<file path="src/rtl/control_sequencer_pkg.sv">
// Shared definitions for the hardwired control sequencer.
//   - state_e     : sequencer state encoding (RST, T0..T6, HALT)
//   - op_class_e  : instruction class derived from the opcode
//   - OP_*        : opcode values, shared with the DataPath/ALU for alu_op
//   - IR field positions and extraction helpers
package control_sequencer_pkg;

    typedef enum logic [3:0] {
        S_RST  = 4'd0,
        S_T0   = 4'd1,
        S_T1   = 4'd2,
        S_T2   = 4'd3,
        S_T3   = 4'd4,
        S_T4   = 4'd5,
        S_T5   = 4'd6,
        S_T6   = 4'd7,
        S_HALT = 4'd8
    } state_e;

    typedef enum logic [2:0] {
        C_RTYPE,
        C_IMM,
        C_MULDIV,
        C_UNARY,
        C_NOP,
        C_HALT,
        C_ILLEGAL
    } op_class_e;

    localparam logic [4:0] OP_ADD  = 5'b00011;
    localparam logic [4:0] OP_SUB  = 5'b00100;
    localparam logic [4:0] OP_AND  = 5'b00101;
    localparam logic [4:0] OP_OR   = 5'b00110;
    localparam logic [4:0] OP_ROR  = 5'b00111;
    localparam logic [4:0] OP_ROL  = 5'b01000;
    localparam logic [4:0] OP_SHR  = 5'b01001;
    localparam logic [4:0] OP_SHRA = 5'b01010;
    localparam logic [4:0] OP_SHL  = 5'b01011;
    localparam logic [4:0] OP_ADDI = 5'b01100;
    localparam logic [4:0] OP_ANDI = 5'b01101;
    localparam logic [4:0] OP_ORI  = 5'b01110;
    localparam logic [4:0] OP_DIV  = 5'b01111;
    localparam logic [4:0] OP_MUL  = 5'b10000;
    localparam logic [4:0] OP_NEG  = 5'b10001;
    localparam logic [4:0] OP_NOT  = 5'b10010;
    localparam logic [4:0] OP_NOP  = 5'b11010;
    localparam logic [4:0] OP_HALT = 5'b11011;

    localparam int OP_LSB = 27;
    localparam int RA_LSB = 23;
    localparam int RB_LSB = 19;
    localparam int RC_LSB = 15;

    function automatic logic [4:0] ir_op(input logic [31:0] ir);
        return ir[OP_LSB +: 5];
    endfunction

    function automatic logic [3:0] ir_ra(input logic [31:0] ir);
        return ir[RA_LSB +: 4];
    endfunction

    function automatic logic [3:0] ir_rb(input logic [31:0] ir);
        return ir[RB_LSB +: 4];
    endfunction

    function automatic logic [3:0] ir_rc(input logic [31:0] ir);
        return ir[RC_LSB +: 4];
    endfunction

    function automatic op_class_e op_class(input logic [4:0] op);
        op_class_e c;
        case (op)
            OP_ADD, OP_SUB, OP_AND, OP_OR, OP_ROR,
            OP_ROL, OP_SHR, OP_SHRA, OP_SHL:       c = C_RTYPE;
            OP_ADDI, OP_ANDI, OP_ORI:              c = C_IMM;
            OP_MUL, OP_DIV:                        c = C_MULDIV;
            OP_NEG, OP_NOT:                        c = C_UNARY;
            OP_NOP:                                c = C_NOP;
            OP_HALT:                               c = C_HALT;
            default:                               c = C_ILLEGAL;
        endcase
        return c;
    endfunction

endpackage

</file>
<file path="src/rtl/control_sequencer_if.sv">
// Control bundle between the sequencer and the DataPath.
//   master : sequencer side (reads ir/mem_ready, drives every strobe)
//   slave  : DataPath side (drives ir/mem_ready, receives strobes)
interface control_sequencer_if #(parameter int NREG = 16);
    logic [31:0]     ir;
    logic            mem_ready;
    logic            pc_out, mdr_out, zhigh_out, zlow_out, hi_out, lo_out, c_out;
    logic            pc_in, mar_in, mdr_in, ir_in, y_in, hi_in, lo_in;
    logic            zhigh_in, zlow_in, inc_pc, read;
    logic [4:0]      alu_op;
    logic [NREG-1:0] r_in;
    logic [NREG-1:0] r_out;
    logic            run;
    logic            illegal;

    modport master (
        input  ir, mem_ready,
        output pc_out, mdr_out, zhigh_out, zlow_out, hi_out, lo_out, c_out,
               pc_in, mar_in, mdr_in, ir_in, y_in, hi_in, lo_in,
               zhigh_in, zlow_in, inc_pc, read, alu_op, r_in, r_out, run, illegal
    );

    modport slave (
        output ir, mem_ready,
        input  pc_out, mdr_out, zhigh_out, zlow_out, hi_out, lo_out, c_out,
               pc_in, mar_in, mdr_in, ir_in, y_in, hi_in, lo_in,
               zhigh_in, zlow_in, inc_pc, read, alu_op, r_in, r_out, run, illegal
    );
endinterface

</file>
<file path="src/rtl/control_sequencer_reg_select_decoder.sv">
// reg_select_decoder: turns a 4-bit register field into a one-hot GPR enable.
//   field  : register number
//   en     : when 0 the output is all zeros
//   onehot : NREG-wide one-hot select (zero if field addresses no GPR)
module reg_select_decoder #(
    parameter int NREG = 16
) (
    input  logic [3:0]      field,
    input  logic            en,
    output logic [NREG-1:0] onehot
);
    always_comb begin
        onehot = '0;
        if (en && (int'(field) < NREG)) begin
            onehot = NREG'(1) << field;
        end
    end
endmodule

</file>
<file path="src/rtl/control_sequencer.sv">
// control_sequencer: hardwired Moore control unit for the DataPath.
// Runs fetch (T0-T2), then the execute steps of the decoded instruction class.
//   clock : single clock, all state changes on posedge
//   clear : synchronous active-high reset to RST
//   bus   : master side of control_sequencer_if (ir/mem_ready in, strobes out)
// Outputs decode from the registered state plus ir only; mem_ready only
// steers the next state, so it never reaches an output combinationally.
module control_sequencer
    import control_sequencer_pkg::*;
#(
    parameter int NREG = 16,
    parameter int OPW  = 5
) (
    input  logic                 clock,
    input  logic                 clear,
    control_sequencer_if.master  bus
);
    state_e         state_q, state_d;
    logic [OPW-1:0] op;
    op_class_e      cls;
    logic [3:0]     ra, rb, rc;
    logic [3:0]     rin_sel, rout_sel;
    logic           rin_en, rout_en;

    assign op  = OPW'(ir_op(bus.ir));
    assign cls = op_class(5'(op));
    assign ra  = ir_ra(bus.ir);
    assign rb  = ir_rb(bus.ir);
    assign rc  = ir_rc(bus.ir);

    always_comb begin
        state_d = state_q;
        case (state_q)
            S_RST:  state_d = S_T0;
            S_T0:   state_d = S_T1;
            S_T1:   if (bus.mem_ready) state_d = S_T2;
            S_T2:   state_d = S_T3;
            S_T3: begin
                case (cls)
                    C_HALT:             state_d = S_HALT;
                    C_NOP, C_ILLEGAL:   state_d = S_T0;
                    default:            state_d = S_T4;
                endcase
            end
            S_T4:   state_d = (cls == C_UNARY) ? S_T0 : S_T5;
            S_T5:   state_d = (cls == C_MULDIV) ? S_T6 : S_T0;
            S_T6:   state_d = S_T0;
            S_HALT: state_d = S_HALT;
            default: state_d = S_RST;
        endcase
        if (clear) state_d = S_RST;
    end

    always_ff @(posedge clock) begin
        state_q <= state_d;
    end

    always_comb begin
        bus.pc_out = 1'b0; bus.mdr_out = 1'b0; bus.zhigh_out = 1'b0;
        bus.zlow_out = 1'b0; bus.hi_out = 1'b0; bus.lo_out = 1'b0;
        bus.c_out = 1'b0; bus.pc_in = 1'b0; bus.mar_in = 1'b0;
        bus.mdr_in = 1'b0; bus.ir_in = 1'b0; bus.y_in = 1'b0;
        bus.hi_in = 1'b0; bus.lo_in = 1'b0; bus.zhigh_in = 1'b0;
        bus.zlow_in = 1'b0; bus.inc_pc = 1'b0; bus.read = 1'b0;
        bus.alu_op = 5'b00000;
        bus.illegal = 1'b0;
        bus.run = 1'b0;
        rin_en = 1'b0; rin_sel = ra;
        rout_en = 1'b0; rout_sel = rb;
        case (state_q)
            S_T0: begin
                bus.run = 1'b1;
                bus.pc_out = 1'b1; bus.mar_in = 1'b1;
                bus.inc_pc = 1'b1; bus.pc_in = 1'b1;
            end
            S_T1: begin
                bus.run = 1'b1;
                bus.read = 1'b1; bus.mdr_in = 1'b1;
            end
            S_T2: begin
                bus.run = 1'b1;
                bus.mdr_out = 1'b1; bus.ir_in = 1'b1;
            end
            S_T3: begin
                bus.run = 1'b1;
                case (cls)
                    C_RTYPE, C_IMM: begin
                        rout_en = 1'b1; bus.y_in = 1'b1;
                    end
                    C_MULDIV: begin
                        rout_en = 1'b1; rout_sel = ra; bus.y_in = 1'b1;
                    end
                    C_UNARY: begin
                        rout_en = 1'b1; bus.alu_op = 5'(op); bus.zlow_in = 1'b1;
                    end
                    C_ILLEGAL: bus.illegal = 1'b1;
                    default: ;
                endcase
            end
            S_T4: begin
                bus.run = 1'b1;
                case (cls)
                    C_RTYPE: begin
                        rout_en = 1'b1; rout_sel = rc;
                        bus.alu_op = 5'(op); bus.zlow_in = 1'b1;
                    end
                    C_IMM: begin
                        bus.c_out = 1'b1; bus.alu_op = 5'(op); bus.zlow_in = 1'b1;
                    end
                    C_MULDIV: begin
                        rout_en = 1'b1; bus.alu_op = 5'(op);
                        bus.zhigh_in = 1'b1; bus.zlow_in = 1'b1;
                    end
                    C_UNARY: begin
                        bus.zlow_out = 1'b1; rin_en = 1'b1;
                    end
                    default: ;
                endcase
            end
            S_T5: begin
                bus.run = 1'b1;
                bus.zlow_out = 1'b1;
                // mul/div park the low word in LO; everything else writes Ra.
                if (cls == C_MULDIV) bus.lo_in = 1'b1;
                else rin_en = 1'b1;
            end
            S_T6: begin
                bus.run = 1'b1;
                bus.zhigh_out = 1'b1; bus.hi_in = 1'b1;
            end
            default: ;
        endcase
    end

    reg_select_decoder #(.NREG(NREG)) u_rin_dec (
        .field  (rin_sel),
        .en     (rin_en),
        .onehot (bus.r_in)
    );

    reg_select_decoder #(.NREG(NREG)) u_rout_dec (
        .field  (rout_sel),
        .en     (rout_en),
        .onehot (bus.r_out)
    );
endmodule

</file>
<file path="src/flat_wrapper.sv">
// flat-port wrapper written by rule: the top's interface ports become plain ports
module control_sequencer_flat import control_sequencer_pkg::*;
#(
    parameter int NREG = 16,
    parameter int OPW  = 5
)
  (clock, clear, bus_ir, bus_mem_ready, bus_pc_out, bus_mdr_out, bus_zhigh_out, bus_zlow_out, bus_hi_out, bus_lo_out, bus_c_out, bus_pc_in, bus_mar_in, bus_mdr_in, bus_ir_in, bus_y_in, bus_hi_in, bus_lo_in, bus_zhigh_in, bus_zlow_in, bus_inc_pc, bus_read, bus_alu_op, bus_r_in, bus_r_out, bus_run, bus_illegal);
  control_sequencer_if #(.NREG(NREG)) bus_i ();
  input  logic clock;
  input  logic clear;
  input wire logic [$bits(bus_i.ir)-1:0] bus_ir;
  input wire logic [$bits(bus_i.mem_ready)-1:0] bus_mem_ready;
  output wire logic [$bits(bus_i.pc_out)-1:0] bus_pc_out;
  output wire logic [$bits(bus_i.mdr_out)-1:0] bus_mdr_out;
  output wire logic [$bits(bus_i.zhigh_out)-1:0] bus_zhigh_out;
  output wire logic [$bits(bus_i.zlow_out)-1:0] bus_zlow_out;
  output wire logic [$bits(bus_i.hi_out)-1:0] bus_hi_out;
  output wire logic [$bits(bus_i.lo_out)-1:0] bus_lo_out;
  output wire logic [$bits(bus_i.c_out)-1:0] bus_c_out;
  output wire logic [$bits(bus_i.pc_in)-1:0] bus_pc_in;
  output wire logic [$bits(bus_i.mar_in)-1:0] bus_mar_in;
  output wire logic [$bits(bus_i.mdr_in)-1:0] bus_mdr_in;
  output wire logic [$bits(bus_i.ir_in)-1:0] bus_ir_in;
  output wire logic [$bits(bus_i.y_in)-1:0] bus_y_in;
  output wire logic [$bits(bus_i.hi_in)-1:0] bus_hi_in;
  output wire logic [$bits(bus_i.lo_in)-1:0] bus_lo_in;
  output wire logic [$bits(bus_i.zhigh_in)-1:0] bus_zhigh_in;
  output wire logic [$bits(bus_i.zlow_in)-1:0] bus_zlow_in;
  output wire logic [$bits(bus_i.inc_pc)-1:0] bus_inc_pc;
  output wire logic [$bits(bus_i.read)-1:0] bus_read;
  output wire logic [$bits(bus_i.alu_op)-1:0] bus_alu_op;
  output wire logic [$bits(bus_i.r_in)-1:0] bus_r_in;
  output wire logic [$bits(bus_i.r_out)-1:0] bus_r_out;
  output wire logic [$bits(bus_i.run)-1:0] bus_run;
  output wire logic [$bits(bus_i.illegal)-1:0] bus_illegal;
  assign bus_i.ir = bus_ir;
  assign bus_i.mem_ready = bus_mem_ready;
  assign bus_pc_out = bus_i.pc_out;
  assign bus_mdr_out = bus_i.mdr_out;
  assign bus_zhigh_out = bus_i.zhigh_out;
  assign bus_zlow_out = bus_i.zlow_out;
  assign bus_hi_out = bus_i.hi_out;
  assign bus_lo_out = bus_i.lo_out;
  assign bus_c_out = bus_i.c_out;
  assign bus_pc_in = bus_i.pc_in;
  assign bus_mar_in = bus_i.mar_in;
  assign bus_mdr_in = bus_i.mdr_in;
  assign bus_ir_in = bus_i.ir_in;
  assign bus_y_in = bus_i.y_in;
  assign bus_hi_in = bus_i.hi_in;
  assign bus_lo_in = bus_i.lo_in;
  assign bus_zhigh_in = bus_i.zhigh_in;
  assign bus_zlow_in = bus_i.zlow_in;
  assign bus_inc_pc = bus_i.inc_pc;
  assign bus_read = bus_i.read;
  assign bus_alu_op = bus_i.alu_op;
  assign bus_r_in = bus_i.r_in;
  assign bus_r_out = bus_i.r_out;
  assign bus_run = bus_i.run;
  assign bus_illegal = bus_i.illegal;
  control_sequencer #(.NREG(NREG), .OPW(OPW)) u_core (.clock(clock), .clear(clear), .bus(bus_i));
endmodule
</file>
<file path="config.mk">
export PLATFORM = ihp-sg13g2
export DESIGN_NAME = control_sequencer_flat
export DESIGN_NICKNAME = d
export VERILOG_FILES = /design/src/rtl/control_sequencer_pkg.sv /design/src/rtl/control_sequencer_if.sv /design/src/rtl/control_sequencer_reg_select_decoder.sv /design/src/rtl/control_sequencer.sv /design/src/flat_wrapper.sv
export SDC_FILE = /design/constraint.sdc
export NUM_CORES = 1
export LEC_CHECK = 0
export BUFFER_PORTS_ARGS = -buffer_cell sg13g2_buf_2
export CAP_MARGIN = 20
export CORE_AREA = 20 20 91 94
export CTS_BUF_LIST = sg13g2_buf_4
export CTS_CLUSTER_DIAMETER = 150
export DETAILED_ROUTE_END_ITERATION = 8
export DIE_AREA = 0 0 111 114
export PLACE_DENSITY = 0.74
export SETUP_SLACK_MARGIN = 0.02
export SYNTH_ARGS = -nofsm -noshare
export SYNTH_HDL_FRONTEND = slang
export SYNTH_HIERARCHICAL = 1
export SYNTH_SLANG_ARGS = --single-unit
</file>
<file path="constraint.sdc">
create_clock -name clock -period 1.2 [get_ports clock]
set_input_delay 0 -clock clock [delete_from_list [all_inputs] [get_ports clock]]
set_output_delay 0 -clock clock [all_outputs]
set_load 0.05 [all_outputs]
</file>
<file path="ihp-sg13g2_excerpts/config.mk">
# From ihp-sg13g2/config.mk (excerpt)
# A value set with ?= is a default, which the design's own settings replace.
export DONT_USE_CELLS += \
sg13g2_lgcp_1 \
sg13g2_sighold \
sg13g2_slgcp_1 \
sg13g2_dfrbp_2
export CORE_MARGIN ?= 17.5
export PLACE_DENSITY ?= 0.65
export MIN_ROUTING_LAYER    ?= Metal2
export MAX_ROUTING_LAYER    ?= Metal5
</file>
<file path="ihp-sg13g2_excerpts/tech.lef">
# From ihp-sg13g2/lef/sg13g2_tech.lef (excerpt)
LAYER Metal2
  TYPE ROUTING ;
  DIRECTION VERTICAL ;
  PITCH 0.48 ;
  WIDTH 0.20 ;
END Metal2
LAYER Metal3
  TYPE ROUTING ;
  DIRECTION HORIZONTAL ;
  PITCH 0.42 ;
  WIDTH 0.20 ;
END Metal3
LAYER Metal4
  TYPE ROUTING ;
  DIRECTION VERTICAL ;
  PITCH 0.48 ;
  WIDTH 0.20 ;
END Metal4
LAYER Metal5
  TYPE ROUTING ;
  DIRECTION HORIZONTAL ;
  PITCH 0.42 ;
  WIDTH 0.20 ;
END Metal5
# From ihp-sg13g2/lef/sg13g2_stdcell.lef (excerpt)
SITE CoreSite
  CLASS CORE ;
  SIZE 0.48 BY 3.78 ;
END CoreSite
</file>
<file path="ihp-sg13g2_excerpts/setRC.tcl">
# From ihp-sg13g2/setRC.tcl (excerpt)
# kohm/um and pF/um, for estimates until the routed wires are extracted.
set_layer_rc -layer Metal2 -resistance 2.53519E-03 -capacitance 1.69121E-04
set_layer_rc -layer Metal3 -resistance 1.54329E-03 -capacitance 1.82832E-04
set_layer_rc -layer Metal4 -resistance 6.31424E-04 -capacitance 1.66454E-04
set_layer_rc -layer Metal5 -resistance 6.84051E-04 -capacitance 8.57431E-05
set_wire_rc -signal -resistance 2.07259E-03 -capacitance 1.73072E-04
set_wire_rc -clock -resistance 2.48603E-03 -capacitance 1.44812E-04
</file>
<file path="ihp-sg13g2_excerpts/cells.lib">
/* Excerpt of the cell library that the flow read, with its values unchanged. It holds, for a
   selection of cell families, the type with the most instances after synthesis of run 1. It also
   covers part of the worst setup path after synthesis of run 1. Delay tables are given for some
   arcs of that path. The other tables are samples, cut to their first index points. Other cells,
   attributes and tables are omitted. */
/* ihp-sg13g2/lib/sg13g2_stdcell_typ_1p20V_25C.lib */
library (sg13g2_stdcell_typ_1p20V_25C) {
  delay_model : table_lookup;
  capacitive_load_unit (1,pf);
  leakage_power_unit : "1pW";
  time_unit : "1ns";
  voltage_unit : "1V";
  input_threshold_pct_fall : 50;
  input_threshold_pct_rise : 50;
  nom_temperature : 25;
  nom_voltage : 1.2;
  output_threshold_pct_fall : 50;
  output_threshold_pct_rise : 50;
  slew_lower_threshold_pct_fall : 20;
  slew_lower_threshold_pct_rise : 20;
  slew_upper_threshold_pct_fall : 80;
  slew_upper_threshold_pct_rise : 80;
  operating_conditions (sg13g2_stdcell_typ_1p20V_25C) {
    process : 1;
    temperature : 25;
    voltage : 1.2;
  }
  power_lut_template (POWER_7x7ds1) {
    variable_1 : input_transition_time;
    variable_2 : total_output_net_capacitance;
  }
  lu_table_template (TIMING_DELAY_7x7ds1) {
    variable_1 : input_net_transition;
    variable_2 : total_output_net_capacitance;
  }
  cell (sg13g2_a21oi_1) {
    area : 9.072;
    cell_leakage_power : 114.477;
    pin (Y) {
      direction : "output";
      function : "!((A1*A2)+B1)";
      timing () {
        related_pin : "A2";
        timing_sense : negative_unate;
        timing_type : combinational;
        cell_rise (TIMING_DELAY_7x7ds1) {
          index_1 ("0.0186, 0.0966, 0.174, 0.3294, 0.6408, 1.263, 2.5074");
          index_2 ("0.001, 0.0234, 0.039, 0.0648, 0.108, 0.18, 0.3");
          values ( \
            "0.0549455, 0.186451, 0.276798, 0.42621, 0.675843, 1.09195, 1.7847", \
            "0.0831245, 0.219637, 0.310125, 0.459486, 0.709508, 1.12567, 1.81979", \
            "0.100136, 0.247476, 0.338835, 0.488364, 0.738427, 1.15533, 1.84734", \
            "0.12236, 0.296557, 0.393826, 0.546295, 0.796906, 1.21322, 1.90683", \
            "0.149599, 0.375366, 0.487611, 0.654506, 0.914106, 1.33362, 2.02739", \
            "0.180584, 0.486707, 0.627909, 0.826543, 1.11728, 1.56075, 2.26428", \
            "0.221985, 0.635455, 0.826465, 1.08257, 1.43728, 1.94731, 2.70578" \
          );
        }
      }
    }
    pin (A1) {
      direction : "input";
      capacitance : 0.00301392;
    }
    pin (A2) {
      direction : "input";
      capacitance : 0.00304949;
    }
    pin (B1) {
      direction : "input";
      capacitance : 0.00287829;
    }
  }
  cell (sg13g2_buf_1) {
    area : 7.2576;
    cell_leakage_power : 110.317;
    pin (X) {
      direction : "output";
      function : "A";
    }
    pin (A) {
      direction : "input";
      capacitance : 0.00226339;
    }
  }
  cell (sg13g2_dfrbpq_1) {
    area : 48.9888;
    pin (Q) {
      direction : "output";
      function : "IQ";
      timing () {
        related_pin : "CLK";
        timing_sense : non_unate;
        timing_type : rising_edge;
        cell_fall (TIMING_DELAY_7x7ds1) {
          index_1 ("0.0186, 0.0966, 0.174, 0.3294, 0.6408, 1.263, 2.5074");
          index_2 ("0.001, 0.0234, 0.039, 0.0648, 0.108, 0.18, 0.3");
          values ( \
            "0.154285, 0.209118, 0.243731, 0.300859, 0.396453, 0.555453, 0.820278", \
            "0.191894, 0.246853, 0.281603, 0.338701, 0.434144, 0.593605, 0.857955", \
            "0.217177, 0.272107, 0.306819, 0.363899, 0.459339, 0.618299, 0.883161", \
            "0.253708, 0.308658, 0.343414, 0.400468, 0.495945, 0.654813, 0.919667", \
            "0.304544, 0.359502, 0.394272, 0.451322, 0.546755, 0.705678, 0.97054", \
            "0.373717, 0.428682, 0.463415, 0.520528, 0.615938, 0.774976, 1.03977", \
            "0.460282, 0.51517, 0.549932, 0.607023, 0.702482, 0.861511, 1.12629" \
          );
        }
      }
    }
    pin (CLK) {
      direction : "input";
      capacitance : 0.00276968;
    }
    pin (D) {
      direction : "input";
      capacitance : 0.00141962;
    }
    pin (RESET_B) {
      direction : "input";
      capacitance : 0.00508666;
    }
    ff (IQ,IQN) {
      clear : "RESET_B'";
      clocked_on : "CLK";
      next_state : "D";
    }
  }
  cell (sg13g2_nand2b_1) {
    area : 9.072;
    cell_leakage_power : 128.618;
    pin (Y) {
      direction : "output";
      function : "!(!A_N*B)";
      internal_power () {
        related_pin : "B";
        rise_power (POWER_7x7ds1) {
          index_1 ("0.0186, 0.0966, 0.174");
          index_2 ("0.001, 0.0234");
          values ( \
            "0.00203708, 0.00218975", \
            "0.00189283, 0.00205823", \
            "0.00202284, 0.00199807" \
          );
        }
      }
    }
    pin (A_N) {
      direction : "input";
      capacitance : 0.00224218;
    }
    pin (B) {
      direction : "input";
      capacitance : 0.00302537;
    }
  }
  cell (sg13g2_nor2_1) {
    area : 7.2576;
    cell_leakage_power : 82.9235;
    pin (Y) {
      direction : "output";
      function : "!(A+B)";
      internal_power () {
        related_pin : "B";
        rise_power (POWER_7x7ds1) {
          index_1 ("0.0186, 0.0966, 0.174");
          index_2 ("0.001, 0.0234, 0.039");
          values ( \
            "0.00214703, 0.00254861, 0.00255102", \
            "0.00206685, 0.00230515, 0.00233929", \
            "0.00221496, 0.00228389, 0.00230219" \
          );
        }
      }
    }
    pin (A) {
      direction : "input";
      capacitance : 0.00304068;
    }
    pin (B) {
      direction : "input";
      capacitance : 0.00291906;
    }
  }
  cell (sg13g2_o21ai_1) {
    area : 9.072;
    cell_leakage_power : 126.64;
    pin (Y) {
      direction : "output";
      function : "!((A1+A2)*B1)";
    }
    pin (A1) {
      direction : "input";
      capacitance : 0.00337155;
    }
    pin (A2) {
      direction : "input";
      capacitance : 0.0033406;
    }
    pin (B1) {
      direction : "input";
      capacitance : 0.00320963;
    }
  }
}
</file>
# The excerpt's cells in the synthesized netlist of run 1
# cell_type n total_area_um2
set synth_cell_usage {}
lappend synth_cell_usage {nor2_1 33 239.5}
lappend synth_cell_usage {nand2b_1 12 108.9}
lappend synth_cell_usage {buf_1 10 72.6}
lappend synth_cell_usage {a21oi_1 9 81.6}
lappend synth_cell_usage {o21ai_1 9 81.6}
lappend synth_cell_usage {dfrbpq_1 4 196.0}
lappend synth_cell_usage {{types not in the excerpt (28)} 106 1188.4}
lappend synth_cell_usage {{all cells} 183 1968.5}

# Cell delays on the worst setup path before layout of run 1
# No wires, ideal clock.
dict set report synth_launch {
  path_type {register to output}
  launch_clock_arrival_ns 0.0000
}
# cell_type arc edges input_transition_ns load_cap_pF arc_delay_ns
set synth_path_arcs {}
lappend synth_path_arcs {dfrbpq_1 {CLK to Q} {rise to fall} 0.0000 0.0129 0.1743}
lappend synth_path_arcs {buf_1 {A to X} {fall to fall} 0.0485 0.0293 0.1343}
lappend synth_path_arcs {nor2_1 {A to Y} {fall to rise} 0.0977 0.0067 0.1009}
lappend synth_path_arcs {nand2b_1 {B to Y} {rise to fall} 0.0801 0.0030 0.0656}
lappend synth_path_arcs {a21oi_1 {A2 to Y} {fall to rise} 0.0387 0.0526 0.3641}
lappend synth_path_arcs {and2_1 {B to X} {rise to rise} 0.4538 0.0124 0.2089}
lappend synth_path_arcs {nand2b_1 {B to Y} {rise to fall} 0.0713 0.0112 0.1005}
lappend synth_path_arcs {nor4_1 {D to Y} {fall to rise} 0.0814 0.0500 0.6748}
dict set report synth_capture {
  arrival_time_ns 1.8233
  required_ns 1.2000
  slack_ns -0.6233
}

==> impl_metrics.env, run 1 <==
export IMPL_power_density_nw_per_um2=244
export IMPL_drt_wl_total_mm=8.37
export IMPL_synth_area_leaders="nor2_1 12%, dfrbpq_1 10%, nor3_1 6.0%"
export IMPL_fin_util=0.846
export IMPL_p_leak_nw=99.8
export IMPL_clk_pin_slew_ps=30
export IMPL_cp_arrival_ps=1530
export IMPL_maxCapViolations=0
export IMPL_final_common_cell="buf_1"
export IMPL_synth_ff_type="dfrbpq_1"
export IMPL_ys_ff_latch=4
export IMPL_overflow=0
export IMPL_min_from="bus_mem_ready"
export IMPL_cts_num_sinks=4
export IMPL_r2r_setup_slack_ps=-50
export IMPL_rsz0062_at_grt="true"
export IMPL_status="finished, violations left"
export IMPL_reg_top3="u_core/state_q: 4 flops"
export IMPL_grt_pass1_wl_mm=12.0
export IMPL_slew_viol_final=0
export IMPL_largest_register_ffs=4
export IMPL_core_area_sq_um=4800
export IMPL_h_tree_depth=1
export IMPL_diodes=0
export IMPL_critPathLaunch="u_core/state_q[1]$_SDFFE_PP0P_"
export IMPL_setup_violations=38
export IMPL_worst_setup_path_type="register to output port"
export IMPL_rows=18
export IMPL_first_global_vias=1778
export IMPL_hold_viol=0
export IMPL_fin_ws_ps=-327
export IMPL_vias=1861
export IMPL_synth_top_cell_by_area="nor2_1"
export IMPL_die_area_sq_um=12700
export IMPL_fin_crit_ps=1530
export IMPL_nets=376
export IMPL_hp_class="primary input to register"
export IMPL_dp_cells=308
export IMPL_worstReg2RegStart="u_core/state_q[0]$_SDFFE_PP0P_"
export IMPL_root_buffer="buf_4"
export IMPL_fillerInstances=174
export IMPL_ios=92
export IMPL_drv_fanout=0
export IMPL_synth_warnings=6
export IMPL_syn_to_final_growth_pct=106
export IMPL_ys_types=34
export IMPL_grtUsageTotal=0.0848
export IMPL_start_kind="register"
export IMPL_synth_top_area_frac=0.122
export IMPL_end_kind="output port"
export IMPL_finClkSkew_ps=1.64
export IMPL_cts_tree="built"
export IMPL_start_util=0.410
export IMPL_clk_latency_ps=150
export IMPL_antenna_found_initial=0
export IMPL_seq_area_sq_um=201
export IMPL_avgViaCountPerCell=5.49
export IMPL_max_freq_ghz=0.655
export IMPL_violations="negative setup slack"
export IMPL_die_height_um=114
export IMPL_wl_per_cell_um=24.7
export IMPL_drive_above_1_share=0.475
export IMPL_slew_headroom=0.890
export IMPL_globalplace_congestion=0.576
export IMPL_period_share=1.27
export IMPL_syn_inst=183
export IMPL_first_pass_iters=4
export IMPL_dp_slack_ps=-110
export IMPL_fp_dieW_um=111
export IMPL_final_cell_mix="64 x buf_1, 50 x buf_2, 40 x buf_8"
export IMPL_io_buffers=74
export IMPL_tightestPinTransition_ps=276
export IMPL_netlist_area_sq_um=1970
export IMPL_grt_max_degree=9
export IMPL_drt_iter0_markers=112
export IMPL_required_ps=1200
export IMPL_largest_register="u_core/state_q"
export IMPL_nWellTaps=0
export IMPL_critPathMaxFanout=4
export IMPL_syn_avg_cell_area_sq_um=10.8
export IMPL_seq_area_frac_synth=0.0995
export IMPL_drc=0
export IMPL_ant_nets=0
export IMPL_dp_hpwl_mm=5.72
export IMPL_fin_cells=339
export IMPL_cts_buffer_depth=2
export IMPL_cts_buffers=3
export IMPL_max_vdd_ir_drop_mv=9.78
export IMPL_multi_input_area_sq_um=1710
## per-layer routing
layer	routed length, um	share of wire	vias up	GRT usage
Metal4	347	0.041	0	0
Metal3	3570	0.43	69	0.123
Metal1	-	-	931	-
Metal5	0	0	-	0
Metal2	4450	0.53	861	0.233
## worst max-delay path, cell delays in order, from the launching register on
cell and delay [ps]:
dfrbpq_2 180, nand2b_2 120, or3_1 160, a21oi_2 90, mux2_1 180, mux2_1 150, nand3b_1 160, buf_1 120
nor3_2 110, buf_8 110
## cells by family (layout without fill, tap and decap cells)
family	Yosys count	count (layout)	synth area share
flip-flops	4	4	0.0995
buffers and inverters	22	174	0.120
multiplexers	5	5	0.0461
other	2	6	0.00737
AO/OA/AOI/OAI	28	28	0.149
AND/OR/NAND/NOR	121	121	0.571
XOR/XNOR	1	1	0.00737
## stage by stage
step | hold slack (ps) | instance area (sq um) | power [mW] | setup TNS (ps)
2_1_floorplan | 52.7 | 2140 | 0.590 | -5110
3_3_place_gp | 142 | 3100 | 0.718 | -1130
3_5_place_dp | 142 | 3100 | 0.727 | -1550
4_1_cts | 57.9 | 3930 | 0.940 | -3720
5_1_grt | 66.0 | 4060 | 1.05 | -9620
6_report | 54.1 | 4060 | 0.991 | -6990
## worst paths after layout
path,endpoint,depth (start not counted)
worst max-delay path,bus_r_out[4],9
worst min-delay path,u_core/state_q[2]$_SDFFE_PP0P_,3
worst max register to register,u_core/state_q[2]$_SDFFE_PP0P_,10
worst min register to register,u_core/state_q[0]$_SDFFE_PP0P_,2
## report_power, final
| group | total (mW) | internal (mW) | switching [mW] |
|---|---|---|---|
| Sequential | 0.217 | 0.208 | 0.00928 |
| Clock | 0.125 | 0.0906 | 0.0343 |
| Combinational | 0.650 | 0.261 | 0.389 |
| Total | 0.991 | 0.559 | 0.432 |
## synthesized netlist by cell type (2+ instances only)
cell type	n
nor2_2	3
a21oi_2	2
o21ai_1	9
inv_1	7
nand2b_1	12
nor4_1	5
a221oi_1	2
nand2b_2	2
dfrbpq_1	4
nor2b_1	5
and3_2	2
nand2_1	11
buf_1	10
nor2_1	33
nor3_2	6
nand3b_1	5
buf_8	3
nor3_1	13
or2_1	4
a21oi_1	9
nand3_1	10
mux2_1	5
a22oi_1	2
and2_1	6
a21o_1	4
## repair_timing
action / 4_1_cts / 5_1_grt
setup buffers: 27 / 11
setup endpoints to repair: 34 / 42
hold buffers: 1 / 0
hold endpoints to repair: 4 / 0
gates resized for setup: 85 / 27
gates cloned: 0 / 0
pin swaps: 22 / 11
## area by class of cell
| cell class | instances | share of cell area |
|---|---|---|
| Sequential cell | 4 | 0.0496 |
| Clock buffer | 3 | 0.0107 |
| Timing Repair Buffer | 164 | 0.495 |
| Tie cell | 6 | 0.0107 |
| Inverter | 7 | 0.0125 |
| Multi-Input combinational cell | 155 | 0.422 |
(Power assumes the default switching activity.)
==> run 2: changes to the inputs <==
HOLD_SLACK_MARGIN = 0.1   (was default)
SKIP_CTS_REPAIR_TIMING = 1   (was default)
==> impl_metrics.env, run 2 (synthesis results as in run 1) <==
export IMPL_status="finished, violations left"
export IMPL_violations="negative setup slack"
export IMPL_p_int_mw=0.541
export IMPL_dp_slack_ps=-110
export IMPL_end_kind="output port"
export IMPL_final_common_cell="buf_1"
export IMPL_ios=92
export IMPL_largest_register="u_core/state_q"
export IMPL_io_buffers=74
export IMPL_drv_fanout=0
export IMPL_largest_register_ffs=4
export IMPL_start_util=0.410
export IMPL_required_ps=1200
export IMPL_cts_buffer_depth=2
export IMPL_cts_buffers=3
export IMPL_dp_hpwl_mm=5.72
export IMPL_power_density_nw_per_um2=247
export IMPL_metal2_usage=0.171
export IMPL_syn_to_final_growth_pct=93.3
export IMPL_avgViaCountPerCell=5.26
export IMPL_reg_top3="u_core/state_q: 4 flops"
export IMPL_h_tree_depth=1
export IMPL_hp_class="primary input to output port"
export IMPL_wl_per_cell_um=23.2
export IMPL_place_area_sq_um=3100
export IMPL_drc=0
export IMPL_p_leak_nw=105
export IMPL_die_area_sq_um=12700
export IMPL_gr_max_usage_layer="Metal2"
export IMPL_overflow=0
export IMPL_wl_metal4_um=100
export IMPL_first_global_vias=1642
export IMPL_fillerInstances=219
export IMPL_grt_use_metal4=0
export IMPL_grt_max_degree=9
export IMPL_grt_pass1_wl_mm=10.1
export IMPL_fin_crit_ps=1470
export IMPL_root_buffer="buf_4"
export IMPL_clockPowerShare=0.132
export IMPL_final_area_sq_um=3800
export IMPL_worst_setup_path_type="register to output port"
export IMPL_max_vdd_ir_drop_mv=7.63
export IMPL_cts_tree="built"
export IMPL_diodes=0
export IMPL_antenna_found_initial=0
export IMPL_nets=357
export IMPL_seq_area_sq_um=201
export IMPL_setup_violations=32
export IMPL_finClkSkew_ps=1.29
export IMPL_slew_viol_final=0
export IMPL_p_seq_frac=0.229
export IMPL_hold_viol=0
export IMPL_ant_nets=0
export IMPL_nWellTaps=0
export IMPL_maxCapViolations=0
export IMPL_core_area_sq_um=4800
export IMPL_fp_dieW_um=111
export IMPL_globalplace_congestion=0.576
export IMPL_cp_arrival_ps=1470
export IMPL_drive_above_1_share=0.459
export IMPL_rsz0062_at_grt="true"
export IMPL_max_freq_ghz=0.679
export IMPL_wl_metal2_mm=4.02
export IMPL_slew_headroom=0.914
export IMPL_clk_latency_ps=150
export IMPL_critPathMaxFanout=4
export IMPL_route_metal3_wl_mm=3.30
export IMPL_clk_pin_slew_ps=30
export IMPL_start_kind="register"
export IMPL_tightestPinTransition_ps=216
export IMPL_die_height_um=114
export IMPL_power_share_switching=0.425
export IMPL_grtUsageTotal=0.0703
export IMPL_p_sw_mw=0.400
export IMPL_vias=1682
export IMPL_cts_num_sinks=4
export IMPL_multi_input_area_sq_um=1680
export IMPL_fin_ws_ps=-274
export IMPL_rows=18
export IMPL_p_comb_frac=0.639
export IMPL_grtUsagemetal3=0.118
export IMPL_drt_iter0_markers=105
export IMPL_first_pass_iters=4
export IMPL_final_cell_mix="51 x buf_1, 49 x buf_2, 35 x buf_8"
export IMPL_period_share=1.23
export IMPL_drt_wl_total_mm=7.42
[run 2: metal layers]
metal	vias to the layer above	share of wire
Metal5	-	0
Metal4	0	0.013
Metal3	20	0.44
Metal2	769	0.54
Metal1	893	-
[run 2: final timing paths]
check                                  from                        endpoint  slack (ps)  depth (start not counted)
max          u_core/state_q[1]$_SDFFE_PP0P_                    bus_r_out[6]        -270                          9
min                              bus_ir[23]                    bus_r_in[12]         270                          3
max reg2reg  u_core/state_q[0]$_SDFFE_PP0P_  u_core/state_q[2]$_SDFFE_PP0P_          50                          8
min reg2reg  u_core/state_q[3]$_SDFFE_PP0P_  u_core/state_q[0]$_SDFFE_PP0P_         420                          2
[run 2: layout make-up]
type,count,share of cell area
multi-input combinational,155,0.441
tie,6,0.0114
timing repair buffer,145,0.470
sequential,4,0.0529
clock buffer,3,0.0114
inverter,7,0.0134
[run 2: per-stage QoR]
stage / hold slack (ps) / total power [mW] / setup TNS [ps] / std cells / utilization
after floorplan: 52.7 / 0.590 / -5110 / 187 / -
after global placement: 142 / 0.718 / -1130 / 308 / 0.646
after detailed placement: 142 / 0.727 / -1550 / 308 / 0.646
after CTS: -18.7 / 0.854 / -6770 / 311 / 0.655
after global routing: 290 / 0.997 / -8170 / 320 / 0.793
final: 275 / 0.941 / -5580 / 320 / 0.793
[run 2: power groups by stage]
stage / clock network [mW] / logic, mW / registers (mW)
CTS: 0.128 / 0.512 / 0.215
floorplan: 0 / 0.372 / 0.218
finish: 0.124 / 0.601 / 0.216
detailed placement: 0 / 0.511 / 0.216
global placement: 0 / 0.503 / 0.215
global route: 0.135 / 0.644 / 0.218
[run 2: worst max-delay path, stage by stage, from the launching register on]
cell and delay (ps):
dfrbpq_2 180, nand2b_2 120, or3_1 160, a21oi_2 90, mux2_1 180, mux2_1 140, nand3b_1 160, buf_4 120
nor2_2 70, buf_8 100
==> run 3: changes to the inputs <==
CORE_AREA = 24 24 92 95   (was 20 20 91 94)
DIE_AREA = 0 0 116 119   (was 0 0 111 114)
PLACE_DENSITY = 0.77   (was 0.74)
clock period = 1.4 ns   (was 1.2 ns; I/O delays follow)
==> impl_metrics.env, run 3 (synthesis results as in run 1) <==
export IMPL_overflow=0
export IMPL_cp_arrival_ps=1530
export IMPL_power_density_nw_per_um2=226
export IMPL_r2r_setup_slack_ps=320
export IMPL_hp_class="primary input to register"
export IMPL_power_share_switching=0.438
export IMPL_die_area_sq_um=13800
export IMPL_start_util=0.428
export IMPL_rows=18
export IMPL_p_int_mw=0.422
export IMPL_maxCapViolations=0
export IMPL_drt_wl_total_mm=7.43
export IMPL_p_comb_frac=0.602
export IMPL_max_freq_ghz=0.654
export IMPL_status="finished, violations left"
export IMPL_antenna_found_initial=0
export IMPL_syn_to_final_growth_pct=69.2
export IMPL_clk_latency_ps=150
export IMPL_h_tree_depth=1
export IMPL_tightestPinTransition_ps=207
export IMPL_worstSetupEndpoint="bus_r_out[5]"
export IMPL_slew_headroom=0.917
export IMPL_cts_tree="built"
export IMPL_setup_violations=15
export IMPL_dp_cells=284
export IMPL_grtUsageTotal=0.0627
export IMPL_r2r_end="u_core/state_q[2]$_SDFFE_PP0P_"
export IMPL_cts_num_sinks=4
export IMPL_grt_pass1_wl_mm=10.0
export IMPL_final_common_cell="buf_2"
export IMPL_largest_register="u_core/state_q"
export IMPL_diodes=0
export IMPL_final_cell_mix="63 x buf_2, 32 x buf_1, 20 x nor2_2"
export IMPL_dp_hpwl_mm=5.68
export IMPL_drt_iter0_markers=109
export IMPL_clockPowerShare=0.150
export IMPL_worstPathCellList="nand2b_2 > or3_1 > a21oi_2 > mux2_1 > mux2_1 > nand3b_1 > buf_2 > nor2_2 > buf_8"
export IMPL_wl_per_cell_um=25.0
export IMPL_nets=333
export IMPL_die_height_um=119
export IMPL_drive_above_1_share=0.478
export IMPL_ios=92
export IMPL_required_ps=1400
export IMPL_fin_crit_ps=1530
export IMPL_first_pass_iters=4
export IMPL_grt_max_degree=9
export IMPL_fin_ws_ps=-128
export IMPL_nWellTaps=0
export IMPL_worst_hold_slack_ps=191
export IMPL_max_vdd_ir_drop_mv=3.39
export IMPL_p_leak_nw=111
export IMPL_io_buffers=74
export IMPL_largest_register_ffs=4
export IMPL_worst_setup_path_type="register to output port"
export IMPL_start_kind="register"
export IMPL_reg_top3="u_core/state_q: 4 flops"
export IMPL_root_buffer="buf_4"
export IMPL_critPathMaxFanout=4
export IMPL_violations="negative setup slack"
export IMPL_end_kind="output port"
export IMPL_vias=1654
export IMPL_clk_pin_slew_ps=30
export IMPL_fp_dieW_um=116
export IMPL_critical_path_max_stage_delay_ps=190
export IMPL_rsz0062_at_grt="true"
export IMPL_critPathLaunch="u_core/state_q[1]$_SDFFE_PP0P_"
export IMPL_cpMostUsedCell="mux2_1"
export IMPL_drc=0
export IMPL_cts_buffer_depth=2
export IMPL_p_total_mw=0.751
export IMPL_slew_viol_final=0
export IMPL_p_seq_frac=0.249
export IMPL_drv_fanout=0
export IMPL_first_global_vias=1547
export IMPL_ant_nets=0
export IMPL_slowest_stage="dfrbpq_2"
export IMPL_rr_worst_depth=8
export IMPL_globalplace_congestion=0.617
export IMPL_cts_buffers=3
export IMPL_avgViaCountPerCell=5.57
export IMPL_dp_slack_ps=52.2
export IMPL_finClkSkew_ps=2.67
export IMPL_core_area_sq_um=4600
export IMPL_fin_cells=297
export IMPL_period_share=1.09
export IMPL_p_sw_mw=0.329
export IMPL_worstReg2RegStart="u_core/state_q[1]$_SDFFE_PP0P_"
export IMPL_hold_viol=0
==> run 3: cell count changes in the layout (fill, tap and decap cells not counted), sizes merged <==
| cell | delta |
|---|---|
| buf | -24 |
| inv | +1 |
==> run 3: area by class of cell <==
class | count | area [sq um]
Inverter | 7 | 39.9
Clock buffer | 3 | 43.5
Multi-Input combinational cell | 155 | 1680
Tie cell | 6 | 43.5
Clock inverter | 1 | 5.44
Fill cell | 228 | 1270
Sequential cell | 4 | 201
Timing Repair Buffer | 121 | 1320
==> run 3: worst min path at each step <==
stage | to | slack [ps] | startpoint | depth (start not counted)
finish | u_core/state_q[3]$_SDFFE_PP0P_ | 190 | bus_ir[30] | 5
global route | u_core/state_q[3]$_SDFFE_PP0P_ | 220 | bus_ir[30] | 5
floorplan | u_core/state_q[1]$_SDFFE_PP0P_ | 50 | clear | 1
detailed placement | u_core/state_q[1]$_SDFFE_PP0P_ | 140 | clear | 2
CTS | u_core/state_q[2]$_SDFFE_PP0P_ | -20 | clear | 2
global placement | u_core/state_q[1]$_SDFFE_PP0P_ | 140 | clear | 2
==> run 3: routing by layer <==
metal,wire length [um],up-vias,part of all wire,track usage
Metal3,3300,55,0.44,0.103
Metal4,282,0,0.038,0
Metal1,-,843,-,-
Metal5,0,-,0,0
Metal2,3850,756,0.52,0.154
==> run 3: power groups by stage <==
stage / clock network, mW / registers, mW / logic [mW]
6_report: 0.112 / 0.187 / 0.452
5_1_grt: 0.123 / 0.188 / 0.488
4_1_cts: 0.114 / 0.183 / 0.418
3_5_place_dp: 0 / 0.184 / 0.416
3_3_place_gp: 0 / 0.184 / 0.410
2_1_floorplan: 0 / 0.183 / 0.305
==> run 3: worst max-delay path: cells and delay by family, from the launching register on <==
| family | cells | cell delay (ps) |
|---|---|---|
| flip-flops | 1 | 190 |
| AND/OR/NAND/NOR | 4 | 510 |
| AO/OA/AOI/OAI | 1 | 100 |
| multiplexers | 2 | 350 |
| buffers and inverters | 2 | 230 |
==> run 3: per-stage QoR <==
stage | utilization | setup TNS, ps | cell area (sq um)
5_1_grt | 0.723 | -2940 | 3330
6_report | 0.723 | -1200 | 3330
4_1_cts | 0.634 | -1320 | 2920
2_1_floorplan | - | -1230 | 2110
3_3_place_gp | 0.623 | 0 | 2870
3_5_place_dp | 0.623 | 0 | 2870
